===== src/rtl/video_pkg.sv =====
// Shared definitions for the video frame fetch block: FSM encoding,
// common frame geometries and a small arithmetic helper.
package video_pkg;

  typedef enum logic [1:0] {
    ST_IDLE  = 2'd0,
    ST_ARMED = 2'd1,
    ST_ISSUE = 2'd2,
    ST_DRAIN = 2'd3
  } fetch_state_t;

  localparam int H_WORDS_540  = 960;
  localparam int V_LINES_540  = 540;
  localparam int H_WORDS_1080 = 1920;
  localparam int V_LINES_1080 = 1080;

  function automatic logic [31:0] min_u32(input logic [31:0] a, input logic [31:0] b);
    return (a < b) ? a : b;
  endfunction

endpackage


===== src/rtl/video_burst_credit.sv =====
// Tracks words requested from memory but not yet returned, and decides whether
// a burst of 'len' words still fits in the pixel FIFO once everything in
// flight has landed.
module video_burst_credit #(
  parameter int FIFO_DEPTH = 512,
  parameter int FIFO_AW    = 9
) (
  input  logic               clk,
  input  logic               reset_n,
  input  logic [FIFO_AW-1:0] fifo_used,
  input  logic [7:0]         len,
  input  logic               issue_ack,
  input  logic               rd_valid,
  output logic [FIFO_AW:0]   outstanding,
  output logic               credit_ok
);

  // Wide enough that fill + in-flight + a full burst can never wrap.
  localparam int SW = FIFO_AW + 10;

  logic [SW-1:0] demand;

  assign demand    = SW'(fifo_used) + SW'(outstanding) + SW'(len);
  assign credit_ok = (demand <= SW'(FIFO_DEPTH));

  // Accepted bursts add their length; every returned word retires one.
  always_ff @(posedge clk or negedge reset_n) begin
    if (!reset_n) begin
      outstanding <= '0;
    end else begin
      outstanding <= outstanding
                     + (issue_ack ? (FIFO_AW+1)'(len) : '0)
                     - (rd_valid  ? (FIFO_AW+1)'(1)   : '0);
    end
  end

endmodule


===== src/rtl/video_frame_fetch.sv =====
// Frame fetch DMA master: on each VSync reads one frame from memory, line by
// line, in bursts that never cross a line and never overrun the pixel FIFO.
//
// state | meaning
// IDLE  | nothing armed; waits for start or continuous re-arm
// ARMED | frame armed; waits for vsync_edge
// ISSUE | issuing bursts for the current frame
// DRAIN | all bursts accepted; waiting for the last words to return
module video_frame_fetch
  import video_pkg::*;
#(
  parameter int H_WORDS    = 960,
  parameter int V_LINES    = 540,
  parameter int BURST_MAX  = 64,
  parameter int FIFO_DEPTH = 512,
  parameter int FIFO_AW    = 9
) (
  input  logic               clk,
  input  logic               reset_n,
  input  logic [31:0]        cfg_base_addr,
  input  logic [15:0]        cfg_stride,
  input  logic               cfg_enable,
  input  logic               cfg_continuous,
  input  logic               start,
  input  logic               vsync_edge,
  input  logic               m_waitrequest,
  input  logic [31:0]        m_readdata,
  input  logic               m_readdatavalid,
  output logic [31:0]        m_address,
  output logic               m_read,
  output logic [7:0]         m_burstcount,
  input  logic [FIFO_AW-1:0] fifo_used,
  output logic               fifo_wr_en,
  output logic [31:0]        fifo_wr_data,
  output logic               busy,
  output logic               frame_done,
  output logic               late_frame,
  output logic [15:0]        frame_count
);

  localparam int WW = $clog2(H_WORDS + 1);
  localparam int LW = (V_LINES > 1) ? $clog2(V_LINES + 1) : 1;

  fetch_state_t      state;
  logic [31:0]       line_base;
  logic [15:0]       stride;
  logic [WW-1:0]     word_idx;
  logic [LW-1:0]     line_idx;

  logic [WW-1:0]     remain;
  logic [7:0]        len;
  logic [7:0]        credit_len;
  logic              accept;
  logic              rd_valid;
  logic              line_end;
  logic              last_line;
  logic              credit_ok;
  logic [FIFO_AW:0]  outstanding;

  assign remain     = WW'(H_WORDS) - word_idx;
  assign len        = 8'(min_u32(32'(remain), 32'(BURST_MAX)));
  // While a request is pending its own length is what gets booked on acceptance.
  assign credit_len = m_read ? m_burstcount : len;
  assign accept     = m_read && !m_waitrequest;
  // Data returning outside a frame (e.g. after a reset mid-frame) is dropped.
  assign rd_valid   = m_readdatavalid && busy;
  assign line_end   = (32'(word_idx) + 32'(m_burstcount)) == 32'(H_WORDS);
  assign last_line  = (line_idx == LW'(V_LINES - 1));

  assign fifo_wr_en   = rd_valid;
  assign fifo_wr_data = m_readdata;

  video_burst_credit #(
    .FIFO_DEPTH (FIFO_DEPTH),
    .FIFO_AW    (FIFO_AW)
  ) u_credit (
    .clk         (clk),
    .reset_n     (reset_n),
    .fifo_used   (fifo_used),
    .len         (credit_len),
    .issue_ack   (accept),
    .rd_valid    (rd_valid),
    .outstanding (outstanding),
    .credit_ok   (credit_ok)
  );

  // Frame sequencing, burst issue and status outputs, all registered.
  always_ff @(posedge clk or negedge reset_n) begin
    if (!reset_n) begin
      state        <= ST_IDLE;
      line_base    <= '0;
      stride       <= '0;
      word_idx     <= '0;
      line_idx     <= '0;
      m_read       <= 1'b0;
      m_address    <= '0;
      m_burstcount <= '0;
      busy         <= 1'b0;
      frame_done   <= 1'b0;
      late_frame   <= 1'b0;
      frame_count  <= '0;
    end else begin
      frame_done <= 1'b0;
      late_frame <= vsync_edge && busy;
      case (state)
        ST_IDLE: begin
          if (start || (cfg_continuous && cfg_enable)) state <= ST_ARMED;
        end
        ST_ARMED: begin
          if (vsync_edge) begin
            line_base <= cfg_base_addr;
            stride    <= cfg_stride;
            word_idx  <= '0;
            line_idx  <= '0;
            busy      <= 1'b1;
            state     <= ST_ISSUE;
            // Nothing is in flight here and word_idx is already 0, so the
            // first burst can be requested without waiting a cycle.
            if (credit_ok) begin
              m_read       <= 1'b1;
              m_address    <= cfg_base_addr;
              m_burstcount <= len;
            end
          end
        end
        ST_ISSUE: begin
          if (m_read) begin
            if (!m_waitrequest) begin
              m_read <= 1'b0;
              if (line_end) begin
                word_idx  <= '0;
                line_base <= line_base + {16'h0000, stride};
                line_idx  <= line_idx + 1'b1;
                if (last_line) state <= ST_DRAIN;
              end else begin
                word_idx <= word_idx + WW'(m_burstcount);
              end
            end
          end else if (credit_ok) begin
            m_read       <= 1'b1;
            m_address    <= line_base + 32'({word_idx, 2'b00});
            m_burstcount <= len;
          end
        end
        ST_DRAIN: begin
          if (outstanding == '0) begin
            frame_done  <= 1'b1;
            busy        <= 1'b0;
            frame_count <= frame_count + 16'd1;
            state       <= (cfg_continuous && cfg_enable) ? ST_ARMED : ST_IDLE;
          end
        end
        default: state <= ST_IDLE;
      endcase
    end
  end

endmodule


===== config.mk =====
export PLATFORM = asap7
export DESIGN_NAME = video_frame_fetch
export DESIGN_NICKNAME = d
export VERILOG_FILES = /design/src/rtl/video_pkg.sv /design/src/rtl/video_burst_credit.sv /design/src/rtl/video_frame_fetch.sv
export SDC_FILE = /design/constraint.sdc
export NUM_CORES = 1
export LEC_CHECK = 0
export BUFFER_PORTS_ARGS = -buffer_cell BUFx4_ASAP7_75t_R
export CAP_MARGIN = 10
export CORE_UTILIZATION = 57
export CORNER = TC
export CTS_CLUSTER_SIZE = 10
export DETAILED_ROUTE_END_ITERATION = 16
export GPL_TIMING_DRIVEN = 1
export MAX_ROUTING_LAYER = M5
export PLACE_DENSITY = 0.79
export SLEW_MARGIN = 20
export SYNTH_ARGS = -nofsm -noshare
export SYNTH_HDL_FRONTEND = slang
export SYNTH_SLANG_ARGS = --single-unit

===== constraint.sdc =====
# times in ps, capacitances in fF
create_clock -name clk -period 1050 [get_ports clk]
set_input_delay 105 -clock clk [delete_from_list [all_inputs] [get_ports clk]]
set_output_delay 105 -clock clk [all_outputs]
set_load 10 [all_outputs]

## Yosys cells after proc, flatten, opt, wreduce, memory -nomap -nowiden

Cells that the tools add are included.

| word-level totals | value |
|---|---|
| bits in latches | 0 |
| word-level logic and storage cells | 107 |
| bits of input ports | 97 |
| bits in read-only memories | 0 |
| output and inout port bits | 93 |
| memory bits (writable) | 0 |
| register bits | 140 |
| memories kept | 0 |

| operators by class | value |
|---|---|
| order comparisons | 2 |
| bitwise gates (word level) | 0 |
| shift operators | 0 |
| multiplexer cells | 47 |
| multiply operators | 0 |
| reductions and logical operators | 19 |
| div/mod/pow operators | 0 |
| equal/unequal tests | 15 |
| add/subtract/negate cells | 11 |

Operator list:

| cell | count |
|---|---|
| 2-to-1 mux 32 bit | 8 |
| case mux 32 bit (2 select lines) | 2 |
| 2-to-1 mux 10 bit | 7 |
| 2-to-1 mux 8 bit | 6 |
| case mux 10 bit (2 select lines) | 2 |
| adder 32 x 12 -> 32 bit | 1 |
| adder 32 x 16 -> 32 bit | 1 |
| inequality test 2 bit (second input constant) | 10 |
| adder 19 x 8 -> 19 bit | 1 |
| less-or-equal comparator 19 x 10 -> 1 bit (second input constant) | 1 |
| adder 16 x 1 -> 16 bit (second input constant) | 1 |
| case mux 8 bit (2 select lines) | 1 |
| 2-to-1 mux 2 bit | 7 |
| adder 10 x 8 -> 11 bit | 1 |
| adder 9 x 10 -> 11 bit | 1 |
| == test 11 x 10 -> 1 bit (second input constant) | 1 |
| 2-to-1 mux 1 bit | 11 |
| adder 10 x 1 -> 10 bit (second input constant) | 1 |
| adder 10 bit | 1 |
| adder 10 x 8 -> 10 bit | 1 |
| == test 10 bit (second input constant) | 1 |
| logical NOT 10 bit | 1 |
| < comparator 10 x 7 -> 1 bit (second input constant) | 1 |
| AND reduction 5 bit | 2 |
| 15 further kinds | 24 |

## Depth between registers and ports, before layout

Gate-level depths: netlist of run 1.

| depth | value |
|---|---|
| depth after elaboration | 9 |
| mapped depth | 22 |
| mapped depth without buffers | 18 |

## Modules after synthesis

From an unflattened synthesis of run 1, not the netlist that was laid out.

| unflattened totals | value |
|---|---|
| cells, all modules | 1274 |
| area total of the unflattened synthesis | 165.293 sq um |

By module, submodules not included:

| module | cells an instance | area an instance (sq um) | seq. area each (sq um) | times used |
|---|---|---|---|---|
| video_frame_fetch | 1109 | 143.992 | 48.901 | 1 |
| video_burst_credit | 165 | 21.301 | 3.791 | 1 |

## Worst setup path before layout of run 1

OpenSTA, ideal clock, no wires.

| path | value |
|---|---|
| path type | input to register |
| from | input fifo_used[0] |
| to | register m_address[16] |
| data required time | 1027.1 ps |
| buffers on the path | 2 |
| library setup time | 22.9 ps |
| stages on the path | 16 |
| slack | 290.0 ps |
| arrival time | 737.1 ps |
| path through | AND2x2 > FAx1 > INVx1 > MAJx2 > AO221x1 > AND2x2 > MAJx2 > MAJx2 > FAx1 > AO21x2 > BUFx2 > FAx1 > NOR2x1 > BUFx2 > AO32x1 > AOI21x1 |

| between the ends | value |
|---|---|
| word-level cells in the longest chain between the ends | 5 |
| elaborated cells on any way between the ends | 6 |
| classes of those cells | add/sub (2); order compare (1); eq/ne (2); reduce/logical (1) |

RTL lines:

| what | RTL line | source |
|---|---|---|
| start: declaration | video_frame_fetch.sv:32 | `input logic [FIFO_AW-1:0] fifo_used,` |
| adder 9 x 10 -> 11 bit * | video_burst_credit.sv:23 | `assign demand = SW'(fifo_used) + SW'(outstanding) + SW'(len);` |
| adder 19 x 8 -> 19 bit * | video_burst_credit.sv:23 |  |
| less-or-equal comparator 19 x 10 -> 1 bit * | video_burst_credit.sv:24 | `assign credit_ok = (demand <= SW'(FIFO_DEPTH));` |
| inequality test 2 bit (no source line) | n/a |  |
| AND reduction 5 bit (no source line) * | n/a |  |
| end signal: assignment | video_frame_fetch.sv:121 | `m_address <= cfg_base_addr;` |
| end signal: assignment | video_frame_fetch.sv:141 | `m_address <= line_base + 32'({word_idx, 2'b00});` |
| end: declaration | video_frame_fetch.sv:29 | `output logic [31:0] m_address,` |

Every way passes the cells marked *; elsewhere a longest branch is shown, timed or not.
A chain may end at the register's enable or synchronous reset.

## Worst setup path in the final report of run 1

| path | value |
|---|---|
| from | register u_credit.outstanding[0] |
| to | register m_address[20] |

| between the ends | value |
|---|---|
| word-level cells in the longest chain between the ends | 5 |
| elaborated cells on any way between the ends | 6 |
| classes of those cells | add/sub (2); order compare (1); eq/ne (2); reduce/logical (1) |

RTL lines:

| what | RTL line | source |
|---|---|---|
| start: declaration | video_burst_credit.sv:14 | `output logic [FIFO_AW:0] outstanding,` |
| start signal: assignment | video_burst_credit.sv:31 | `outstanding <= outstanding` |
| adder 9 x 10 -> 11 bit * | video_burst_credit.sv:23 |  |
| adder 19 x 8 -> 19 bit * | video_burst_credit.sv:23 |  |
| less-or-equal comparator 19 x 10 -> 1 bit * | video_burst_credit.sv:24 |  |
| inequality test 2 bit (no source line) | n/a |  |
| AND reduction 5 bit (no source line) * | n/a |  |

Marked as above.

==> results of run 1 <==
[area by class of cell]
type	count	area, um^2	share of cell area [%]
multi-input cells	930	105.3	54.31
flip-flops and latches	139	52.69	27.19
repair buffers	137	14.55	7.508
inverters	147	6.430	3.318
tie cells	140	6.124	3.160
clock buffers	23	4.330	2.234
well taps	128	3.732	1.926
clock inverters	8	0.6853	0.3536
[cell families after synthesis]
kind of cell             count (synthesis)  synth area share, %
XOR/XNOR                               108                10.01
adder cells (fa/ha/maj)                 54                4.670
AO/OA/AOI/OAI                          388                25.75
buffers and inverters                  267                8.961
other                                    2              0.05039
flip-flops                             139                30.35
AND/OR/NAND/NOR                        380                20.21
[worst max path at each step]
| stage | to | slack [ps] | depth (start not counted) |
|---|---|---|---|
| floorplan | m_address[16]$_DFFE_PN0P_ | 290 | 16 |
| global placement | m_address[20]$_DFFE_PN0P_ | 172 | 16 |
| detailed placement | m_address[20]$_DFFE_PN0P_ | 153 | 16 |
| CTS | m_address[20]$_DFFE_PN0P_ | 181 | 16 |
| global route | m_address[20]$_DFFE_PN0P_ | 139 | 16 |
| finish | m_address[20]$_DFFE_PN0P_ | 173 | 16 |
[per-stage QoR]
step	cell area, um^2	util, %
after floorplan	179.6	-
final	193.8	64.50
after global placement	187.6	62.44
after CTS	192.9	64.20
after global routing	193.8	64.50
after detailed placement	187.9	62.53
[state kept, by name (all words and copies together), names as in the netlist, 2 cells and up]
| register | count |
|---|---|
| line_base | 32 |
| m_address | 32 |
| frame_count | 16 |
| stride | 16 |
| line_idx | 10 |
| u_credit.outstanding | 10 |
| word_idx | 10 |
| m_burstcount | 7 |
| state | 2 |
[power by group]
group	switching (uW)	internal [uW]	total [uW]
combinational	396	346	742
sequential	64.9	186	251
clock	65.5	87.7	153
total	526	619	1150
[placed cells by master (no fill, tap or decap), drive strengths merged, types with 11 or more instances in the layout]
cell type,n
AND2,61
AND3,32
AND4,14
AO21,142
AO22,11
AO32,20
AOI21,22
BUF,160
DFFASRHQN,139
FA,14
INV,155
MAJ,40
NAND2,98
NOR2,56
OA21,64
OA211,14
OA22,18
OAI21,39
OAI22,12
OR2,34
OR3,46
OR4,19
TIEHI,139
XNOR2,74
XOR2,34
[metal layers]
layer / vias to the layer above / GRT usage [%] / part of all wire (%)
M7: - / - / 0
M2: 6995 / 28.25 / 37
M4: 145 / 2.941 / 11
M5: 0 / 2.322 / 2.5
M6: 0 / - / 0
M1: 4706 / - / -
M3: 874 / 23.01 / 49
==> key figures, run 1 <==
Final layout
  – Antenna cells: 0
  – Fillers: around 1600
  – P&R area growth vs syn: 11.64%
  – Layout Cells excl Fill: 1652
  – Share of post-route cells with drive strength above 1: 34.71%
  – Final nets: roughly 1600

Setup path
  – Critical Path Source: u_credit.outstanding[0]$_DFF_PN0_
  – CP Class: register to register
  – Data required, critical path: 1114 ps
  – Worst-path fanout max: 32
  – CP arrival: 940 ps
  – Slowest cell on crit path: FAx1
  – Crit end category: register
  – Critical Path Max Stage Delay: roughly 160 ps
  – Reg2reg start: u_credit.outstanding[0]$_DFF_PN0_
  – Critical path cell sequence: INVx1, AND2x2, FAx1, INVx1, MAJx2, AO221x1, AND2x2, MAJx2, MAJx2, FAx1, AO21x2, FAx1, NOR2x1, NAND2x1, OA31x2, OA21x2
  – FF-to-FF End: m_address[20]$_DFFE_PN0P_
  – Flop-to-flop setup slack: 173 ps
  – Reg2Reg Depth: 16
  – Startpoint Class: register
  – Buf/Inv on CP: 2
  – Top Family by Delay on Critical Path: adder cells

STA
  – Final cycle utilization of the critical path: approximately 84%
  – Worst Skew: 6.730 ps
  – Final setup vio count: 0
  – Setup ws final: between 150 and 200 ps
  – Slew margin rel.: 23.11%
  – Hold Fails Final Rpt: 0
  – Hold Slack: about 30 ps
  – RSZ-0062 raised after global routing: false
  – Tightest Pin Transition: roughly 250 ps
  – Max Slew Vio Count: 0
  – Crit path time final: 876.9 ps
  – Peak Freq: approximately 1100 MHz
  – Setup_tns: 0 ps

Clock network
  – Clock transition at path regs: between 15 and 20 ps
  – Htree depth: 4
  – CTS tree: done
  – Clk sinks: roughly 140
  – TritonCTS Buffers: 17
  – Clock tree root buffer cell: BUFx4
  – Post-CTS Setup Repair Bufs: 0
  – Post-CTS resize count: 0
  – Bufs on Longest Clock Path: 2
  – Hold-fix buffers, CTS: 0
  – Clock latency on the worst-skew pair: 86 ps

Power
  – VDD IR max: around 2500 uV
  – Cell Pwr Density: a little under 6000 mW/mm^2
  – Total power: 1146 uW
  – Static leakage: 0.1638 uW

Logic synthesis
  – Synth Flop Type: DFFASRHQNx1
  – Syn Area/Cell: between 0.1 and 0.15 um^2
  – Post-synth top area share: between 30 and 40%
  – Mapped Area: approximately 170 um^2
  – Netlist cell types: between 40 and 50
  – Synth Register Bits: roughly 140
  – Largest cells by area after synthesis: DFFASRHQNx1 30%, AO21x1 7.1%, XNOR2x2 6.5%
  – Commonest cells post-synth: 147 x INVx1, 141 x AO21x1, 139 x DFFASRHQNx1, 110 x BUFx2, 97 x NAND2x1
  – Post-synth top area cell: DFFASRHQNx1
  – Seq/Total Area, Yosys: between 30% and 40%
  – Async set-or-reset flop fraction in the synthesized netlist: 100.0%
  – Synth Instances: between 1000 and 1500
  – Synth Warn #: 1
  – Most frequent cell after synthesis: INVx1

Flow run
  – Max-cap violations: 0

Detailed routing
  – Routed wire length on M4: between 400 and 500 um
  – 1st-pass router iterations: 4
  – Wire per inst: approximately 2.2 um
  – Initial DRC count: approximately 340
  – # DRC: 0
  – Routed wl M3: around 1.8 mm
  – Vias/cell: just under 8
  – WL M2: approximately 1.4 mm
  – ANT nets after route: 0
  – Post-Route WL: 3.673 mm
  – DR vias: 12720

Global route
  – All-layer global routing usage: between 10% and 20%
  – Vias in the first global route: 11230
  – First-pass GRT wire length: ~5.7 mm
  – Largest net degree at the start of global routing: 96
  – Overflow after GRT: 0

Hold path
  – Min-Delay Path Class: input port to async pin

Die
  – Die width: between 15 and 20 um
  – Top-level I/O count: 190
  – Die height: a little under 20 um
  – Total die area: between 300 and 400 um^2
  – Core area: around 300 um^2
  – Starting Density: between 50% and 60%
  – # rows: 64

Place
  – GP Congestion: about 0.65
  – Hpwl dp: 2.754 mm
  – Setup WS pre-CTS: around 150 ps
  – Cells after DPL: 1618
  – PortBufs: ~120

Status
  – Status: completed
Note: power is estimated with default switching activity, not from simulation.
==> run 2, diff against run 1 <==
Settings changed: CORE_UTILIZATION 57 to 54, PLACE_DENSITY 0.79 to 0.78.
Clock period 1050 ps to 710 ps, I/O delays scaled along.
==> run 2 against run 1 <==
Compared with the run above:
- fmax increased by 30%
- register-to-register slack got worse by 140 ps
- clock skew shrank 0.80 ps
- sequential cell count unchanged
- highest routed layer unchanged
- via count decreased by 0.64%
- sequential power is 41% higher
- first-iteration DRC count increased by 2.3%
- combinational power increased by 54%
==> key figures, run 2 (same netlist as run 1, synthesis figures left out) <==
Final layout
  – Most frequent cells in the layout: 147 x INVx1, 141 x AO21x1, 139 x DFFASRHQNx1, 139 x TIEHIx1, 125 x BUFx4
  – Most common cell after layout, fill and taps aside: INVx1
  – Fillers: 1742 (+7.8%)
  – Final nets: 1641 (+1.1%)
  – Share of post-route cells with drive strength above 1: 35.52% (+0.80 points)
  – Largest regs: line_base x32, m_address x32
  – Antenna cells: 0 (unchanged)
  – Fin util: 61.26% (-3.2 points)
  – P&R area growth vs syn: 12.39%

STA
  – Crit path time final: 675.0 ps (-201.9 ps)
  – Hold Slack: 12.21 ps (-16.99 ps)
  – Final setup vio count: 0 (unchanged)
  – Final cycle utilization of the critical path: 95.07% (+12 points)
  – Slew margin rel.: 37.14% (+14 points)
  – Hold Fails Final Rpt: 0 (unchanged)
  – Peak Freq: 1482 MHz (+30%)
  – Worst Skew: 5.929 ps (-0.8014 ps)
  – Tightest Pin Transition: 201.2 ps (-44.88 ps)
  – RSZ-0062 raised after global routing: false
  – Max Slew Vio Count: 0 (unchanged)

Power
  – VDD IR max: 3909 uV (+57%)
  – Total power: 1714 uW (+50%)
  – Cell Pwr Density: 8784 mW/mm^2 (+49%)
  – Static leakage: 0.1652 uW (+0.88%)

Hold path
  – Min-Delay Path Class: input port to register

Detailed routing
  – Wire per inst: 2.173 um (-2.3%)
  – Post-Route WL: 3.639 mm (-0.93%)
  – Initial DRC count: 350 (+2.3%)
  – # DRC: 0 (unchanged)
  – DR vias: 12640 (-0.64%)
  – ANT nets after route: 0 (unchanged)
  – 1st-pass router iterations: 4 (unchanged)
  – Vias/cell: 7.546 (-2.0%)

Clock network
  – Bufs on Longest Clock Path: 2 (unchanged)
  – Clk sinks: 139 (unchanged)
  – CTS tree: done
  – Clock latency on the worst-skew pair: 85 ps (about the same)
  – Htree depth: 4 (unchanged)
  – Clock transition at path regs: 18 ps (+2 ps)
  – Clock tree root buffer cell: BUFx4
  – TritonCTS Buffers: 17 (unchanged)

Die
  – Die height: 19.93 um (+2.5%)
  – # rows: 66 (+3.1%)
  – Core area: 318.5 um^2 (+6.0%)
  – Top-level I/O count: 190 (unchanged)
  – Total die area: 397.2 um^2 (+5.0%)
  – Starting Density: 54.50% (-3.3 points)
  – Die width: 19.93 um (+2.5%)

Place
  – Hpwl dp: 2.771 mm (+0.63%)
  – PortBufs: 124 (unchanged)
  – GP Congestion: 0.6372 (-2.0%)

Global route
  – First-pass GRT wire length: 5.767 mm (+0.33%)
  – Largest net degree at the start of global routing: 100 (+4.2%)
  – All-layer global routing usage: 14.68% (-0.40 points)
  – Overflow after GRT: 0 (unchanged)
  – Vias in the first global route: 11560 (+2.9%)

Setup path
  – Critical path cell sequence: OR3x1, AOI211x1, OA21x2, AO21x1, AOI21x1, OA31x2, OR5x1, AO21x2, FAx1, BUFx3, OR3x1, BUFx6f, OA211x2, AOI211x1
  – Worst-path fanout max: 46 (+44%)
  – Top Family by Delay on Critical Path: compound AO/OA/AOI/OAI gates
  – Buf/Inv on CP: 2 (unchanged)
  – Startpoint Class: register
  – Crit end category: register
  – CP Class: register to register
  – Critical Path Max Stage Delay: 95 ps (-62 ps)
  – Data required, critical path: 771 ps (-343 ps)
  – CP arrival: 736 ps (-204 ps)
  – Slowest cell on crit path: DFFASRHQNx1

Status
  – Status: completed

Flow run
  – Max-cap violations: 0 (unchanged)
[run 2: cell count changes in the layout (fill, tap and decap cells not counted)]
cell	change
BUFx6f	+2
INVx5	+1
CKINVDCx5p33	+1
BUFx8	+1
BUFx10	-3
BUFx3	+17
BUFx24	-1
INVx4	+2
BUFx16f	-1
[run 2: worst paths after layout]
kind                                            from                   endpoint  slack [ps]  cells past startpoint
max                          word_idx[9]$_DFFE_PN0P_  m_address[25]$_DFFE_PN0P_          35                     14
min                                   cfg_stride[15]     stride[15]$_DFFE_PN0P_          12                      2
max reg2reg                  word_idx[9]$_DFFE_PN0P_  m_address[25]$_DFFE_PN0P_          35                     14
min reg2reg                m_address[21]$_DFFE_PN0P_  m_address[21]$_DFFE_PN0P_          73                      2
max in group asynchronous                    reset_n    line_idx[0]$_DFFE_PN0P_         552                      3
min in group asynchronous                    reset_n  m_address[22]$_DFFE_PN0P_          17                      2
[run 2: through the flow]
stage	setup TNS, ps	area [um^2]	setup slack [ps]	instances
floorplan	-65.26	179.9	-15.46	1476
CTS	0	195.0	55.40	1674
global placement	0	189.9	39.69	1642
finish	0	195.1	35.01	1675
global route	0	195.1	10.05	1675
detailed placement	0	189.9	33.43	1642
[run 2: layout make-up]
cell class	count	area [um^2]	share of cell area (%)
Clock inverter	12	1.283	0.6576
Inverter	147	6.430	3.295
Timing Repair Buffer	155	15.64	8.018
Tie cell	140	6.124	3.139
Multi-Input combinational cell	930	105.3	53.95
Sequential cell	139	52.69	27.01
Clock buffer	20	3.820	1.958
Tap cell	132	3.849	1.973
[run 2: per-layer routing]
layer	track usage, %	up-vias	routed length, um
M7	-	-	0
M2	27.75	6941	1356
M6	-	0	0
M3	22.47	805	1771
M1	-	4744	-
M5	2.532	0	109
M4	2.296	149	401
[run 2: timing repair]
| item | in CTS | in global routing |
|---|---|---|
| hold endpoints to repair | 0 | 1 |
| hold buffers | 0 | 1 |
| gates resized for setup | 0 | 0 |
| setup buffers | 0 | 0 |
[run 2: power by group]
part	leakage, uW	internal (uW)	total (uW)	switching (uW)
registers	0.0234	275	354	78.5
clock network	0.00691	119	219	101
logic	0.135	532	1140	609
==> run 3, diff against run 2 <==
Settings changed: ABC_AREA from default to 1, CORE_UTILIZATION 54 to 53, PLACE_DENSITY 0.78 to 0.77.
==> run 3 against run 2 <==
Compared with the run above:
- sequential power is 5.9% higher
- cell count fell by 0.54%
- combinational power rose by 4%
- die area decreased by 2.0%
- non-clock buffer count decreased by 15
- first-iteration DRC count shrank 22%
- worst hold slack worse by 6.0 ps
- wire length is 9.8% lower
- synthesized area decreased by 4.0%
- clock skew grew 0.85 ps
- critical path depth is 3 higher
- highest routed layer unchanged
==> key figures, run 3 <==
Status
  – Status: completed

Final layout
  – P&R area growth vs syn: 13.83%
  – Antenna cells: 0 (unchanged)
  – Most frequent cells in the layout: 218 x INVx1, 139 x DFFASRHQNx1, 139 x TIEHIx1
  – Final nets: 1634 (-0.43%)
  – Most common cell after layout, fill and taps aside: INVx1
  – Largest regs: line_base x32, m_address x32
  – Final instance area: 189.7 um^2 (-2.8%)
  – Share of post-route cells with drive strength above 1: 24.28% (-11 points)
  – Layout Cells excl Fill: 1666 (-0.54%)

STA
  – RSZ-0062 raised after global routing: false
  – Hold Slack: 6.235 ps (-5.972 ps)
  – Peak Freq: 1568 MHz (+5.8%)
  – Final cycle utilization of the critical path: 89.84% (-5.2 points)
  – Crit path time final: 637.9 ps (-37.13 ps)
  – Final setup vio count: 0 (unchanged)
  – Setup_tns: 0 ps (unchanged)
  – Worst Skew: 6.783 ps (+0.8545 ps)
  – Tightest Pin Transition: 239.5 ps (+38.31 ps)
  – Max Slew Vio Count: 0 (unchanged)
  – Hold Fails Final Rpt: 0 (unchanged)
  – Slew margin rel.: 25.17% (-12 points)

Setup path
  – Crit end category: register
  – Startpoint Class: register
  – Critical path cell sequence: INVx1, NAND2x1, FAx1, INVx1, FAx1, AO221x1, OA21x2, AO21x1, OA21x2, NAND3x1, XOR2x2, INVx1, NOR2x1, NAND2x1, INVx1, AND4x1, AO21x1
  – CP Class: register to register
  – Buf/Inv on CP: 4 (+2)
  – CP arrival: 703 ps (-33 ps)
  – Critical Path Max Stage Delay: 92 ps (-3 ps)
  – Slowest cell on crit path: DFFASRHQNx1
  – Worst-path fanout max: 14 (-70%)
  – Cell mode on critical path: INVx1
  – Top Family by Delay on Critical Path: buffers and inverters
  – Data required, critical path: 776 ps (+4 ps)

Clock network
  – Clock transition at path regs: 17 ps (about the same)
  – Bufs on Longest Clock Path: 2 (unchanged)
  – Htree depth: 4 (unchanged)
  – CTS tree: done
  – Clock tree root buffer cell: BUFx4
  – TritonCTS Buffers: 17 (unchanged)
  – Clk sinks: 139 (unchanged)
  – Clock latency on the worst-skew pair: 86 ps (about the same)

Detailed routing
  – Initial DRC count: 272 (-22%)
  – ANT nets after route: 0 (unchanged)
  – Wire per inst: 1.971 um (-9.3%)
  – Post-Route WL: 3.284 mm (-9.8%)
  – 1st-pass router iterations: 4 (unchanged)
  – # DRC: 0 (unchanged)
  – Vias/cell: 7.035 (-6.8%)
  – DR vias: 11720 (-7.3%)

Power
  – Clk pwr share: 12.7% (about the same)
  – Cell Pwr Density: 9477 mW/mm^2 (+7.9%)
  – VDD IR max: 4125 uV (+5.5%)
  – Sequential power share: 20.8% (+0.2 points)
  – Total power: 1798 uW (+4.9%)
  – Comb power frac: 66.4% (-0.2 points)
  – P_int: 891.8 uW (-3.7%)
  – P_sw: 905.8 uW (+15%)
  – Sw frac: 50.39% (+4.4 points)
  – Static leakage: 0.1376 uW (-17%)

Place
  – GP Congestion: 0.6772 (+6.3%)
  – Hpwl dp: 2.546 mm (-8.1%)
  – Cells after DPL: 1630 (-0.73%)
  – PortBufs: 124 (unchanged)
  – DP Area: 183.3 um^2 (-3.5%)

Logic synthesis
  – Mapped Area: 166.6 um^2 (-4.0%)
  – Async set-or-reset flop fraction in the synthesized netlist: 100.0% (unchanged)
  – Synth Register Bits: 139 (unchanged)
  – Post-synth top area share: 31.62% (+1.3 points)
  – Syn Area/Cell: 0.1266 um^2 (-2.4%)
  – Netlist cell types: 40 (-17%)
  – Most frequent cell after synthesis: INVx1
  – Post-synth top area cell: DFFASRHQNx1
  – Seq/Total Area, Yosys: 31.62% (+1.3 points)
  – Synth Warn #: 1 (unchanged)
  – Largest cells by area after synthesis: DFFASRHQNx1 32%, XOR2x2 8.0%, NOR2x1 7.0%
  – Synth Flop Type: DFFASRHQNx1
  – Synth Instances: 1316 (-1.6%)
  – Commonest cells post-synth: 220 x INVx1, 139 x DFFASRHQNx1, 133 x NOR2x1, 122 x NAND2x1, 108 x AO21x1

Global route
  – Overflow after GRT: 0 (unchanged)
  – Largest net degree at the start of global routing: 89 (-11%)
  – Vias in the first global route: 10820 (-6.4%)
  – First-pass GRT wire length: 5.274 mm (-8.5%)
  – All-layer global routing usage: 13.64% (-1.0 points)

Die
  – # rows: 65 (-1.5%)
  – Starting Density: 53.78% (-0.73 points)
  – Total die area: 389.4 um^2 (-2.0%)
  – Top-level I/O count: 190 (unchanged)
  – Core area: 309.9 um^2 (-2.7%)
  – Die width: 19.73 um (-0.99%)
  – Die height: 19.73 um (-0.99%)

Hold path
  – Min-Delay Path Class: input port to async pin

Flow run
  – Max-cap violations: 0 (unchanged)
-- run 3: cell types whose count changed in the layout (fill, tap and decap cells not counted), sizes merged, moves of 33 or more --
cell / change
OR2: -33
MAJ: -38
OR3: -34
NAND3: +51
AO21: -34
INV: +73
XNOR2: -58
NAND2: +35
OAI21: +52
OA21: -38
XOR2: +49
NOR2: +79
-- run 3: layer usage --
metal | global-route usage, % | part of all wire, % | up-vias | wire, um
M7 | - | 0 | - | 0
M6 | - | 0 | 0 | 0
M5 | 2.084 | 2.7 | 0 | 89
M4 | 2.358 | 9.6 | 161 | 315
M3 | 21.38 | 49 | 665 | 1621
M2 | 25.15 | 38 | 6453 | 1257
M1 | - | - | 4441 | -
-- run 3: layout make-up --
type	count	area, um^2
Tie cell	140	6.124
Tap cell	130	3.791
Inverter	220	9.652
Clock buffer	19	3.776
Fill cell	1748	120.2
Multi-Input combinational cell	865	97.19
Clock inverter	13	1.750
Timing Repair Buffer	140	14.73
Sequential cell	139	52.69
-- run 3: cell families after synthesis --
group | Yosys count | synth area share, %
AO/OA/AOI/OAI | 319 | 20.94
XOR/XNOR | 99 | 9.528
adder cells (fa/ha/maj) | 16 | 1.872
flip-flops | 139 | 31.62
AND/OR/NAND/NOR | 431 | 25.97
buffers and inverters | 310 | 10.02
other | 2 | 0.05249
-- run 3: power groups by stage --
stage | registers, uW | logic [uW] | clock network, uW
final | 375 | 1190 | 229
after global routing | 380 | 1250 | 240
after CTS | 375 | 1190 | 231
after detailed placement | 380 | 1190 | 0
after global placement | 378 | 1180 | 0
after floorplan | 355 | 1110 | 0
-- run 3: what timing repair did --
item,in CTS,in global routing
resized for setup,0,0
endpoints found under the hold margin,0,12
hold buffers,0,2
setup buffers,0,0
-- run 3: path summary, 6_finish.rpt --
path | from | endpoint | slack [ps] | cells past startpoint
worst min-delay path | reset_n | line_base[19]$_DFFE_PN0P_ | 6 | 2
worst max register to register | word_idx[0]$_DFFE_PN0P_ | line_idx[9]$_DFFE_PN0P_ | 72 | 17
max in group asynchronous | reset_n | m_address[0]$_DFFE_PN0P_ | 585 | 4
worst max-delay path | word_idx[0]$_DFFE_PN0P_ | line_idx[9]$_DFFE_PN0P_ | 72 | 17
min in group clk | cfg_stride[10] | stride[10]$_DFFE_PN0P_ | 12 | 2
worst min register to register | frame_count[15]$_DFFE_PN0P_ | frame_count[15]$_DFFE_PN0P_ | 61 | 1
-- run 3: metrics by stage --
stage / worst slack, ps / util, %
final: 72.14 / 61.21
after global routing: 42.29 / 61.21
after CTS: 74.33 / 60.92
after detailed placement: 71.66 / 59.14
after global placement: 80.19 / 59.14
after floorplan: 116.5 / -
